**config.mk**
```make
export PLATFORM = asap7
export DESIGN_NAME = cp0_unit
export DESIGN_NICKNAME = d
export VERILOG_FILES = /design/src/rtl/cp0_unit.sv
export SDC_FILE = /design/constraint.sdc
export NUM_CORES = 1
export LEC_CHECK = 0
export ABC_AREA = 1
export BUFFER_PORTS_ARGS = -buffer_cell BUFx2_ASAP7_75t_R
export CELL_PAD_IN_SITES_DETAIL_PLACEMENT = 1
export CELL_PAD_IN_SITES_GLOBAL_PLACEMENT = 2
export CORE_MARGIN = 2
export CORE_UTILIZATION = 28
export CORNER = WC
export CTS_BUF_LIST = BUFx16f_ASAP7_75t_R
export DETAILED_ROUTE_END_ITERATION = 6
export PLACE_DENSITY = 0.77
export SLEW_MARGIN = 10
export SYNTH_ARGS = -nofsm -noshare
export SYNTH_HDL_FRONTEND = slang
export SYNTH_SLANG_ARGS = --single-unit
```
**constraint.sdc**
```tcl
# times in ps, capacitances in fF
create_clock -name clk -period 380 [get_ports clk]
set_input_delay 76 -clock clk [delete_from_list [all_inputs] [get_ports clk]]
set_output_delay 76 -clock clk [all_outputs]
set_load 0.5 [all_outputs]
```
**src/rtl/cp0_unit.sv**
```systemverilog
// Coprocessor-0 register file and exception/interrupt arbiter.
//
// Holds SR (12), Cause (13), EPC (14) and the constant PRId (15). Raises
// IntReq combinationally when an enabled hardware interrupt or an M-stage
// exception must be taken. Also serves mfc0 reads, mtc0 writes and eret.
//
// Ports:
//   clk      in   1   system clock, all state updates on posedge
//   reset    in   1   synchronous, active-high
//   A1       in   5   mfc0 read register number
//   A2       in   5   mtc0 write register number
//   DIn      in   32  mtc0 write data
//   WE       in   1   mtc0 write enable (M stage)
//   PC       in   32  PC of the M-stage instruction
//   BD       in   1   M-stage instruction sits in a branch delay slot
//   ExcCode  in   5   M-stage exception code, 0 = none
//   HWInt    in   6   hardware interrupt lines [7:2]
//   EXLClr   in   1   eret in M stage
//   IntReq   out  1   take interrupt/exception this cycle (combinational)
//   EPC      out  32  EPC register value (eret target)
//   DOut     out  32  mfc0 read data (combinational on A1)
module cp0_unit #(
    parameter logic [31:0] PRID = 32'h2020_0730
) (
    input  logic        clk,
    input  logic        reset,
    input  logic [4:0]  A1,
    input  logic [4:0]  A2,
    input  logic [31:0] DIn,
    input  logic        WE,
    input  logic [31:0] PC,
    input  logic        BD,
    input  logic [4:0]  ExcCode,
    input  logic [5:0]  HWInt,
    input  logic        EXLClr,
    output logic        IntReq,
    output logic [31:0] EPC,
    output logic [31:0] DOut
);

    typedef enum logic {
        EXL_NORMAL  = 1'b0,
        EXL_HANDLER = 1'b1
    } exl_state_t;

    exl_state_t  r_exl_state;
    exl_state_t  w_exl_next;

    logic [5:0]  r_im;
    logic        r_ie;
    logic [5:0]  r_ip;
    logic        r_bd;
    logic [4:0]  r_exccode;
    logic [29:0] r_epc;

    logic        w_exl;
    logic        w_int_irq;
    logic        w_exc_irq;
    logic        w_sr_we;
    logic        w_epc_we;
    logic [29:0] w_epc_target;
    logic [31:0] w_sr;
    logic [31:0] w_cause;
    logic        w_unused_pc;

    // PC is word aligned; the low bits carry no information here.
    assign w_unused_pc = ^PC[1:0];

    assign w_exl     = (r_exl_state == EXL_HANDLER);
    // Interrupts look at the live HWInt lines, not the latched IP copy.
    assign w_int_irq = (|(HWInt & r_im)) & r_ie & ~w_exl;
    assign w_exc_irq = (ExcCode != 5'd0) & ~w_exl;
    assign IntReq    = w_int_irq | w_exc_irq;

    // mtc0 is squashed when the same instruction is being interrupted.
    assign w_sr_we  = WE & ~IntReq & (A2 == 5'd12);
    assign w_epc_we = WE & ~IntReq & (A2 == 5'd14);

    // A delay-slot instruction restarts at its branch, one word earlier.
    assign w_epc_target = BD ? (PC[31:2] - 30'd1) : PC[31:2];

    assign w_sr    = {16'b0, r_im, 8'b0, w_exl, r_ie};
    assign w_cause = {r_bd, 15'b0, r_ip, 3'b0, r_exccode, 2'b0};
    assign EPC     = {r_epc, 2'b00};

    always_comb begin
        DOut = '0;
        case (A1)
            5'd12:   DOut = w_sr;
            5'd13:   DOut = w_cause;
            5'd14:   DOut = {r_epc, 2'b00};
            5'd15:   DOut = PRID;
            default: DOut = '0;
        endcase
    end

    // Entry beats eret, and eret beats an mtc0 write of the EXL bit.
    always_comb begin
        w_exl_next = r_exl_state;
        if (IntReq) begin
            w_exl_next = EXL_HANDLER;
        end else if (EXLClr) begin
            w_exl_next = EXL_NORMAL;
        end else if (w_sr_we) begin
            w_exl_next = DIn[1] ? EXL_HANDLER : EXL_NORMAL;
        end
    end

    always_ff @(posedge clk) begin
        if (reset) begin
            r_exl_state <= EXL_NORMAL;
        end else begin
            r_exl_state <= w_exl_next;
        end
    end

    always_ff @(posedge clk) begin
        if (reset) begin
            r_im      <= '0;
            r_ie      <= 1'b0;
            r_ip      <= '0;
            r_bd      <= 1'b0;
            r_exccode <= '0;
            r_epc     <= '0;
        end else begin
            r_ip <= HWInt;
            if (IntReq) begin
                r_exccode <= w_int_irq ? 5'd0 : ExcCode;
                r_bd      <= BD;
                r_epc     <= w_epc_target;
            end else begin
                if (w_sr_we) begin
                    r_im <= DIn[15:10];
                    r_ie <= DIn[0];
                end
                if (w_epc_we) begin
                    r_epc <= DIn[31:2];
                end
            end
        end
    end

endmodule
```
==> results.md, run 1 <==
* Final worst path period share at 102%
* Max-cap violations at 0
* Num CTS Buffers at 5
* Via/cell ratio at roughly 6
* Most frequent cells in the layout: BUFx2 (190), INVx1 (85), NOR2x1 (63)
* Die Span Y at roughly 19 um
* Post-synth top flop: DFFHQNx1
* Reg area at 14.6 um2
* Drt drc at 0
* Share of the synthesized area in the top cell type at 24.5%
* Critical Path RT at ~300 ps
* FF+latch count, synth at 50
* Syn Area/Cell at around 0.11 um2
* Post-synth cell types at 35
* Vias in the first global route at between 5000 and 6000
* VDD IR max at between 1.5 and 2 mV
* Tot GR Track Use at between 6 and 7%
* Clk Latency, worst-skew pair at ~58 ps
* Iteration-0 DRC Markers at between 40 and 50
* Critical Path Source Type: flip-flop
* Status: finished, violations left
* Post-DP Area at 76.5 um2
* Critical path, cell by cell: INVx2 -> NAND2x1 -> NAND3x1 -> OAI21x1 -> NAND2x2 -> BUFx3
* XOR/XNOR Fraction of Synth Area at just over 4%
* Final Max Tran Viols at 0
* Ys async rst share at 0%
* CP peak stage delay at 79 ps
* CTS tree: built
* Clock Sinks at 50
* RSZ-0062 raised after global routing: yes
* Final Hold Fails at 0
* F_max at between 2000 and 3000 MHz
* Worst Path Buf+Inv at 2
* # port buffers at 150
* Dpl ws at -29.6 ps
* Warnings, synthesis at 1
* Post-synthesis simple-gate area fraction at between 30 and 40%
* Sequential area share after synthesis at approximately a quarter
* Starting Density at ~29%
* Largest net degree at the start of global routing at 32
* Power Total at around 0.38 mW
* Hold WS at roughly 53 ps
* Fraction of layout cells with a size suffix above 1 at 43.1%
* Slew headroom at 60.0%
* Adder-Cell Fraction of Synth Area at 0%
* CP max FO at 6
* CP startpoint: r_im[1]
* H-tree lvl count at 2
* Hold Crit Class: primary input to flip-flop
* Placed cell count at between 800 and 900
* Net count reported at finish at 829
* Antenna Nets Post-Route at 0
* Rows at 53
* PwrDens at 4710 mW/mm2
* Area grow syn2layout at 34.9%
* DP Wirelength at 1640 um
* WL per Instance at between 2 and 2.5 um
* Post-synthesis compound-gate area fraction at a little over a quarter
* Clock skew at approximately 3.6 ps
* Reg2Reg Launch Point: r_im[1]
* PnR worst setup slack at -8.32 ps
* Longest Clk Path Bufs at 2
* First-pass GRT wire length at slightly below 3000 um
* WP data arrival at around 310 ps
* Cell area after layout at between 80 and 90 um2
* Area leader, netlist: DFFHQNx1
* CP endpoint kind: output pin
* Clk slew on worst S/H paths at 18 ps
* Crit path time final at about 390 ps
* FILL cells at about 1400
* Fin cells at between 800 and 900
* Area of the mapped netlist at slightly below 60 um2
* Drt first pass iters at 3
* Critical-path top delay cell: DFFHQNx1
* Gpl congestion at between 0.5 and 0.6
* Commonest non-fill, non-tap cell in the layout: BUFx2
* Ant diodes at 0
* Die Width at ~19 um
* Largest family of logic cells by synthesized area: simple AND/OR/NAND/NOR gates
* # IOs at approximately 160
* Final WL at between 1500 and 2000 um
* Multi-input gate area at 38.1 um2
* Lkg Pwr at 1020 nW
* Violated checks: negative setup slack
* Setup violators final at 7
* Ranking of synthesized cells by area: DFFHQNx1 (25%), NOR2x1 (9.3%), NAND2x1 (8.4%), OAI21x1 (7.5%), INVx1 (6.5%)
* CP Class: flip-flop to output pin
* Core area at 207 um2
* Cells after synthesis at 534
* Die ar. at 345 um2
* Worst path top cell family by delay: simple AND/OR/NAND/NOR gates
* Buffer type at the clock tree root: BUFx16f
* Slew @ Worst Pin at ~130 ps
* GRT overflow at 0
* Worst hold path startpoint: DIn[27]
* Via count at just over 5000
## final timing paths
| check | to | slack (ps) | cells past startpoint |
|---|---|---|---|
| worst max register to register | r_epc[16] | -7 | 10 |
| worst min register to register | r_epc[2] | 99 | 2 |
| worst max-delay path | IntReq | -8 | 6 |
| worst min-delay path | r_epc[25] | 53 | 3 |
## power breakdown
part	total [mW]	leakage (nW)	internal, mW	switching, mW
sequential	0.138	140	0.135	0.00349
combinational	0.115	838	0.0557	0.0584
clock	0.125	39.3	0.0741	0.0504
## worst min-delay path: cells and delay by family
kind,cells,cell delay (ps)
buffers and inverters,1,24
AO/OA/AOI/OAI,2,30
## final cells by class
class                           instances  area share, %
Timing Repair Buffer                  227           22.9
Multi-Input combinational cell        364           47.6
Clock inverter                          3          0.309
Tap cell                              106           3.86
Tie cell                                2          0.109
Sequential cell                        50           18.2
Inverter                               89           5.02
Clock buffer                            5           2.00
## cells in the mapped netlist (all sizes together), types with 3 or more instances
master	count
INV	89
NOR2	64
NAND2	60
DFFHQN	50
OAI21	38
AND3	36
OA21	31
BUF	30
AO21	27
AND2	25
AOI21	24
XOR2	10
AOI211	8
AO32	6
NAND3	6
OR3	6
NOR3	5
XNOR2	5
AND4	4
AO221	3
OR4	3
## layer usage
metal  routed length [um]  vias to the layer above  share of wire (%)  GRT usage [%]
M7                      0                        -                  0              0
M1                      -                     2125                  -              -
M4                    193                      101                9.7           3.57
M2                    748                     2660                 38           13.3
M5                    154                        2                7.8           3.19
M3                    886                      242                 45           13.0
M6                      0                        0                  0              0
## state kept, by name, summed over array words and instances (netlist names)
register and count:
r_ip 6, r_bd 1, r_epc 30, r_ie 1, r_exl_state 1, r_im 6
r_exccode 5
## timing repair
| action | in CTS | in global routing |
|---|---|---|
| setup buffers | 5 | 0 |
| endpoints found under the setup margin | 54 | 49 |
| gates cloned | 1 | 3 |
| hold buffers | 0 | 0 |
| pin swaps | 5 | 2 |
| gates resized for setup | 14 | 19 |
## stage by stage
step,utilization [%],setup TNS (ps)
after global placement,36.9,-927
after global routing,38.7,-444
final,38.7,-23.0
after floorplan,-,0
after detailed placement,36.9,-1103
after CTS,38.4,-54.8
## logic make-up after synthesis
family | count (synthesis)
and+or+nand+nor | 209
AOI/OAI and AO/OA | 140
buffers and inverters | 119
DFF | 50
xor gates and xnor gates | 15
other | 1
Note: power is estimated with default switching activity, not from simulation.
==> inputs of run 2 (changes only) <==
- CELL_PAD_IN_SITES_DETAIL_PLACEMENT: 1 -> 2
==> run 2 against run 1 <==
  * The flow still finishes with violations (negative setup slack)
  * Via count is 3.9% higher
  * Hold slack hardly changed
  * Fmax is 1.3% lower
  * Utilization is 0.52 points higher
  * Total power is 1.2% higher
  * Cell count is 0.35% higher
  * Clock-buffer cell count stayed put
  * Sequential share of layout area is 0.24 points lower
  * Flip-flop and latch count stayed put
==> results.md, run 2 (synthesized netlist as in run 1, its figures left out) <==
* Status: finished, violations left
* Violated checks: negative setup slack
* Largest regs: r_epc (30), r_im (6), r_ip (6)
* Antenna Nets Post-Route at 0
* Starting Density at between 20 and 30%
* Die Span Y at ~19 um
* Largest register FFs at 30
* M3 usage at between 10 and 15%
* Slew @ Worst Pin at about 130 ps
* Commonest non-fill, non-tap cell in the layout: BUFx2
* RSZ-0062 raised after global routing: yes
* GR peak layer: M2
* Net count reported at finish at 832
* Most frequent cells in the layout: BUFx2 (191), INVx1 (85), NOR2x1 (62)
* Crit path time final at 393 ps
* Num CTS Buffers at 5
* # port buffers at 150
* CTS tree: built
* PwrDens at about 4700 mW/mm2
* First-pass GRT wire length at about 3000 um
* F_max at 2540 MHz
* GRT overflow at 0
* Vias in the first global route at around 5500
* Core area at 207 um2
* CP max FO at 6
* Final Util at 39.2%
* Iteration-0 DRC Markers at 70
* CP endpoint kind: output pin
* Gpl congestion at 0.568
* Hold Crit Class: primary input to flip-flop
* Final worst path period share at 103%
* Tot GR Track Use at under 10%
* M4 usage at 3.32%
* Max-cap violations at 0
* Clock skew at between 3 and 4 ps
* Area grow syn2layout at 36.7%
* Die Width at roughly 19 um
* Post-DP Area at ~76 um2
* CP Class: flip-flop to output pin
* Final Max Tran Viols at 0
* Hold_buf cts at 0
* PnR worst setup slack at -13.3 ps
* Ant diodes at 0
* H-tree lvl count at 2
* # IOs at ~160
* Longest Clk Path Bufs at 2
* WP data arrival at roughly 320 ps
* Die ar. at approximately 340 um2
* Setup violators final at 4
* WL per Instance at ~2.5 um
* Clock Sinks at 50
* Rows at 53
* Drt first pass iters at 4
* Cell area after layout at ~81 um2
* Largest net degree at the start of global routing at 32
* Fin cells at about 850
* Final Hold Fails at 0
* Setup TNS at -26.9 ps
* Slew headroom at 58.8%
* Lkg Pwr at ~1000 nW
* Placed cell count at approximately 830
* Fraction of layout cells with a size suffix above 1 at between 40% and 50%
* Critical Path Source Type: flip-flop
* Buffer type at the clock tree root: BUFx16f
* Via count at between 5000 and 6000
* Biggest register: r_epc
* Via/cell ratio at about 6.3
* DP Wirelength at approximately 1700 um
* Clk Latency, worst-skew pair at roughly 58 ps
* Drt drc at 0
* Clk slew on worst S/H paths at between 15 and 20 ps
* Final WL at 2120 um
* FILL cells at ~1400
* VDD IR max at slightly below 2 mV
* M2 usage in global routing at between 10% and 20%
* Critical Path RT at 304 ps
run 2: cell count changes in the layout (fill, tap and decap cells not counted), sizes merged:
cell / delta
BUF: +2
NOR2: +1
run 2: stage by stage:
step                      total power [mW]  hold slack (ps)  setup WS, ps
after floorplan                      0.212             87.0          2.24
after global placement               0.250             98.9         -24.0
after detailed placement             0.252             99.5         -28.1
after CTS                            0.381             50.5         -13.7
after global routing                 0.394             52.3         -30.5
final                                0.382             53.1         -13.3
run 2: what timing repair did:
item | 4_1_cts | 5_1_grt
setup buffers | 4 | 4
pin swaps | 8 | 9
gates resized for setup | 18 | 25
setup endpoints to repair | 55 | 48
gates cloned | 1 | 4
run 2: final timing paths:
path / start / end / slack [ps] / cells past startpoint
setup / recovery: r_im[2] / IntReq / -13 / 6
hold / removal: DIn[19] / r_epc[17] / 53 / 3
setup reg to reg: r_im[2] / r_epc[19] / -5 / 10
hold reg to reg: r_epc[2] / r_epc[2] / 99 / 2
run 2: metal layers:
layer / up-vias / wire, um
M1: 2132 / -
M2: 2868 / 806
M3: 232 / 974
M4: 97 / 187
M5: 2 / 147
M6: 0 / 0
M7: - / 0
run 2: power by group:
part	total, mW	internal, mW	switching (mW)
Sequential	0.138	0.135	0.00353
Combinational	0.118	0.0574	0.0601
Clock	0.126	0.0741	0.0516
run 2: final cells by class:
| cell class | instances | area (um2) | area share, % |
|---|---|---|---|
| Tap cell | 106 | 3.09 | 3.81 |
| Clock buffer | 5 | 1.60 | 1.97 |
| Sequential cell | 50 | 14.6 | 18.0 |
| Clock inverter | 3 | 0.248 | 0.305 |
| Tie cell | 2 | 0.0875 | 0.108 |
| Timing Repair Buffer | 229 | 19.1 | 23.5 |
| Multi-Input combinational cell | 365 | 38.6 | 47.5 |
| Inverter | 89 | 3.99 | 4.92 |
run 2: worst max-delay path, stage by stage (launching register included):
cell and delay [ps]:
DFFHQNx1 74, INVx1 21, AOI22x1 27, OAI21x1 24, OAI21x1 34, NAND2x2 38
BUFx3 39
==> inputs of run 3 (changes only) <==
--- a/config.mk
+++ b/config.mk
@@ -15,5 +15,5 @@
 export CTS_BUF_LIST = BUFx16f_ASAP7_75t_R
 export DETAILED_ROUTE_END_ITERATION = 6
-export PLACE_DENSITY = 0.77
+export PLACE_DENSITY = 0.75
 export SLEW_MARGIN = 10
 export SYNTH_ARGS = -nofsm -noshare
==> constraint.sdc (replaced) <==
# times in ps, capacitances in fF
create_clock -name clk -period 380 [get_ports clk]
set_input_delay 57 -clock clk [delete_from_list [all_inputs] [get_ports clk]]
set_output_delay 57 -clock clk [all_outputs]
set_load 0.5 [all_outputs]
==> run 3 against run 2 <==
  * Clock-buffer cell count unchanged
  * Non-clock buffer count decreased by 14
  * Hold slack got worse by 20 ps
  * The run still ends with negative setup slack unresolved
  * Flip-flop and latch count unchanged
  * Combinational power about the same
  * Total power increased by 0.11%
  * Setup slack improved by 4.7 ps
  * Wire length decreased by 2.4%
  * Critical path depth increased by 4
  * Sequential power about the same
  * Largest power group unchanged
  * Cell area decreased by 2.0%
  * Register-to-register slack got worse by 4 ps
==> results.md, run 3 (synthesized netlist as in run 1, its figures left out) <==
* Status: finished, violations left
* Violated checks: negative setup slack
* M4 wire len at between 150 and 200 um
* Starting Density at approximately 29%
* Critical Path Source Type: flip-flop
* Net count reported at finish at a little over 800
* Commonest non-fill, non-tap cell in the layout: BUFx2
* Tot GR Track Use at under 10%
* Die ar. at around 340 um2
* Longest Clk Path Bufs at 2
* PwrDens at between 4000 and 5000 mW/mm2
* Critical Path RT at roughly 420 ps
* Num CTS Buffers at 5
* Clock Sinks at 50
* Die Width at between 15 and 20 um
* Final Hold Fails at 0
* RSZ-0062 raised after global routing: yes
* CP endpoint: r_epc[7]
* Setup slack, reg-to-reg at -9 ps
* Biggest register: r_epc
* WL per Instance at ~2.5 um
* Final WL at between 2000 and 2500 um
* Antenna Nets Post-Route at 0
* Clock skew at about 3.3 ps
* Core area at a little over 200 um2
* Final Max Tran Viols at 0
* First-pass GRT wire length at between 3000 and 4000 um
* Fraction of layout cells with a size suffix above 1 at approximately 42%
* Reg2reg path depth at 10
* Cell area after layout at 79.6 um2
* CP Class: flip-flop to flip-flop
* Setup violators final at 17
* Top routing layer in use: M5
* Post-DP Area at approximately 75 um2
* Hold Crit Class: primary input to flip-flop
* Drt drc at 0
* Largest regs: r_epc (30), r_im (6), r_ip (6)
* WP data arrival at around 420 ps
* PnR worst setup slack at -8.58 ps
* CP max FO at 4
* Slew headroom at about 55%
* Final Util at around two fifths
* # IOs at 155
* CP startpoint: r_im[0]
* Gpl congestion at roughly 0.55
* Slew @ Worst Pin at roughly 140 ps
* Lkg Pwr at 994 nW
* Crit path time final at 389 ps
* Buffer type at the clock tree root: BUFx16f
* Area grow syn2layout at 34.0%
* Vias in the first global route at 5375
* Die Span Y at roughly 19 um
* Wire length on M2 at about 790 um
* Via/cell ratio at approximately 6.4
* Final worst path period share at 102%
* Drt first pass iters at 4
* Max-cap violations at 0
* # port buffers at 150
* Most frequent cells in the layout: BUFx2 (186), INVx1 (86), NOR2x1 (62)
* H-tree lvl count at 2
* Largest net degree at the start of global routing at 32
* Reg2Reg Launch Point: r_im[0]
* Via count at ~5300
* Dpl ws at -15.9 ps
* Iteration-0 DRC Markers at 64
* FF-to-FF End: r_epc[7]
* DP Wirelength at 1740 um
* Hold_buf cts at 0
* Clk slew on worst S/H paths at approximately 19 ps
* M3 wire length at 940 um
* Clk Latency, worst-skew pair at roughly 58 ps
* Ant diodes at 0
* CP endpoint kind: flip-flop
* F_max at approximately 2600 MHz
* GRT overflow at 0
* Rows at 53
* Largest register FFs at 30
* CTS tree: built
* VDD IR max at around 2.1 mV
run 3: changes by cell type in the layout (fill, tap and decap cells not counted), moves of 3 or more:
cell / before / now
BUFx6f: 15 / 11
BUFx3: 14 / 10
AND3x4: 3 / 0
BUFx2: 191 / 186
run 3: power breakdown:
group / switching, mW / internal, mW
Sequential: 0.00358 / 0.135
Clock: 0.0514 / 0.0741
Combinational: 0.0601 / 0.0580
Total: 0.115 / 0.267
run 3: repair_timing:
| action | 4_1_cts | 5_1_grt |
|---|---|---|
| setup buffers | 2 | 4 |
| resized for setup | 21 | 16 |
| gates cloned | 0 | 3 |
| pin swaps | 11 | 18 |
| setup endpoints to repair | 33 | 39 |
run 3: worst min path at each step:
stage | start | end | slack, ps | cells after the start
finish | DIn[19] | r_epc[17] | 33 | 3
global route | DIn[19] | r_epc[17] | 31 | 3
CTS | DIn[19] | r_epc[17] | 32 | 3
detailed placement | DIn[19] | r_epc[17] | 97 | 3
global placement | DIn[19] | r_epc[17] | 97 | 3
floorplan | HWInt[0] | r_ip[0] | 68 | 1
run 3: routing by layer:
metal / vias up / GRT usage (%)
M1: 2104 / -
M7: - / 0
M3: 250 / 13.6
M5: 0 / 3.02
M6: 0 / 0
M4: 96 / 3.48
M2: 2856 / 14.1
run 3: metrics by stage:
stage               power [mW]  instances  TNS [ps]  hold slack, ps
global route             0.396        835      -741            30.6
detailed placement       0.251        818      -225            97.1
floorplan                0.212        535         0            68.0
finish                   0.383        835     -84.9            32.9
CTS                      0.380        828      -222            31.6
global placement         0.249        818      -102            96.9
run 3: layout make-up:
cell class              instances  area, um2
clock inverters                 3      0.248
fillers                      1396        127
inverters                      89       3.99
clock buffers                   5       1.60
multi-input cells             365       38.2
repair buffers                215       17.8
well taps                     106       3.09
flip-flops and latches         50       14.6
tie cells                       2     0.0875
run 3: worst max-delay path, stage by stage, from the launching register on:
cell and delay, ps:
DFFHQNx1 73, INVx1 25, NAND2x1 20, NAND3x1 27, OAI21x1 28, NAND2x2 32
BUFx6f 35, NOR2x2 29, BUFx6f 40, AO21x1 35, NOR2x1 19
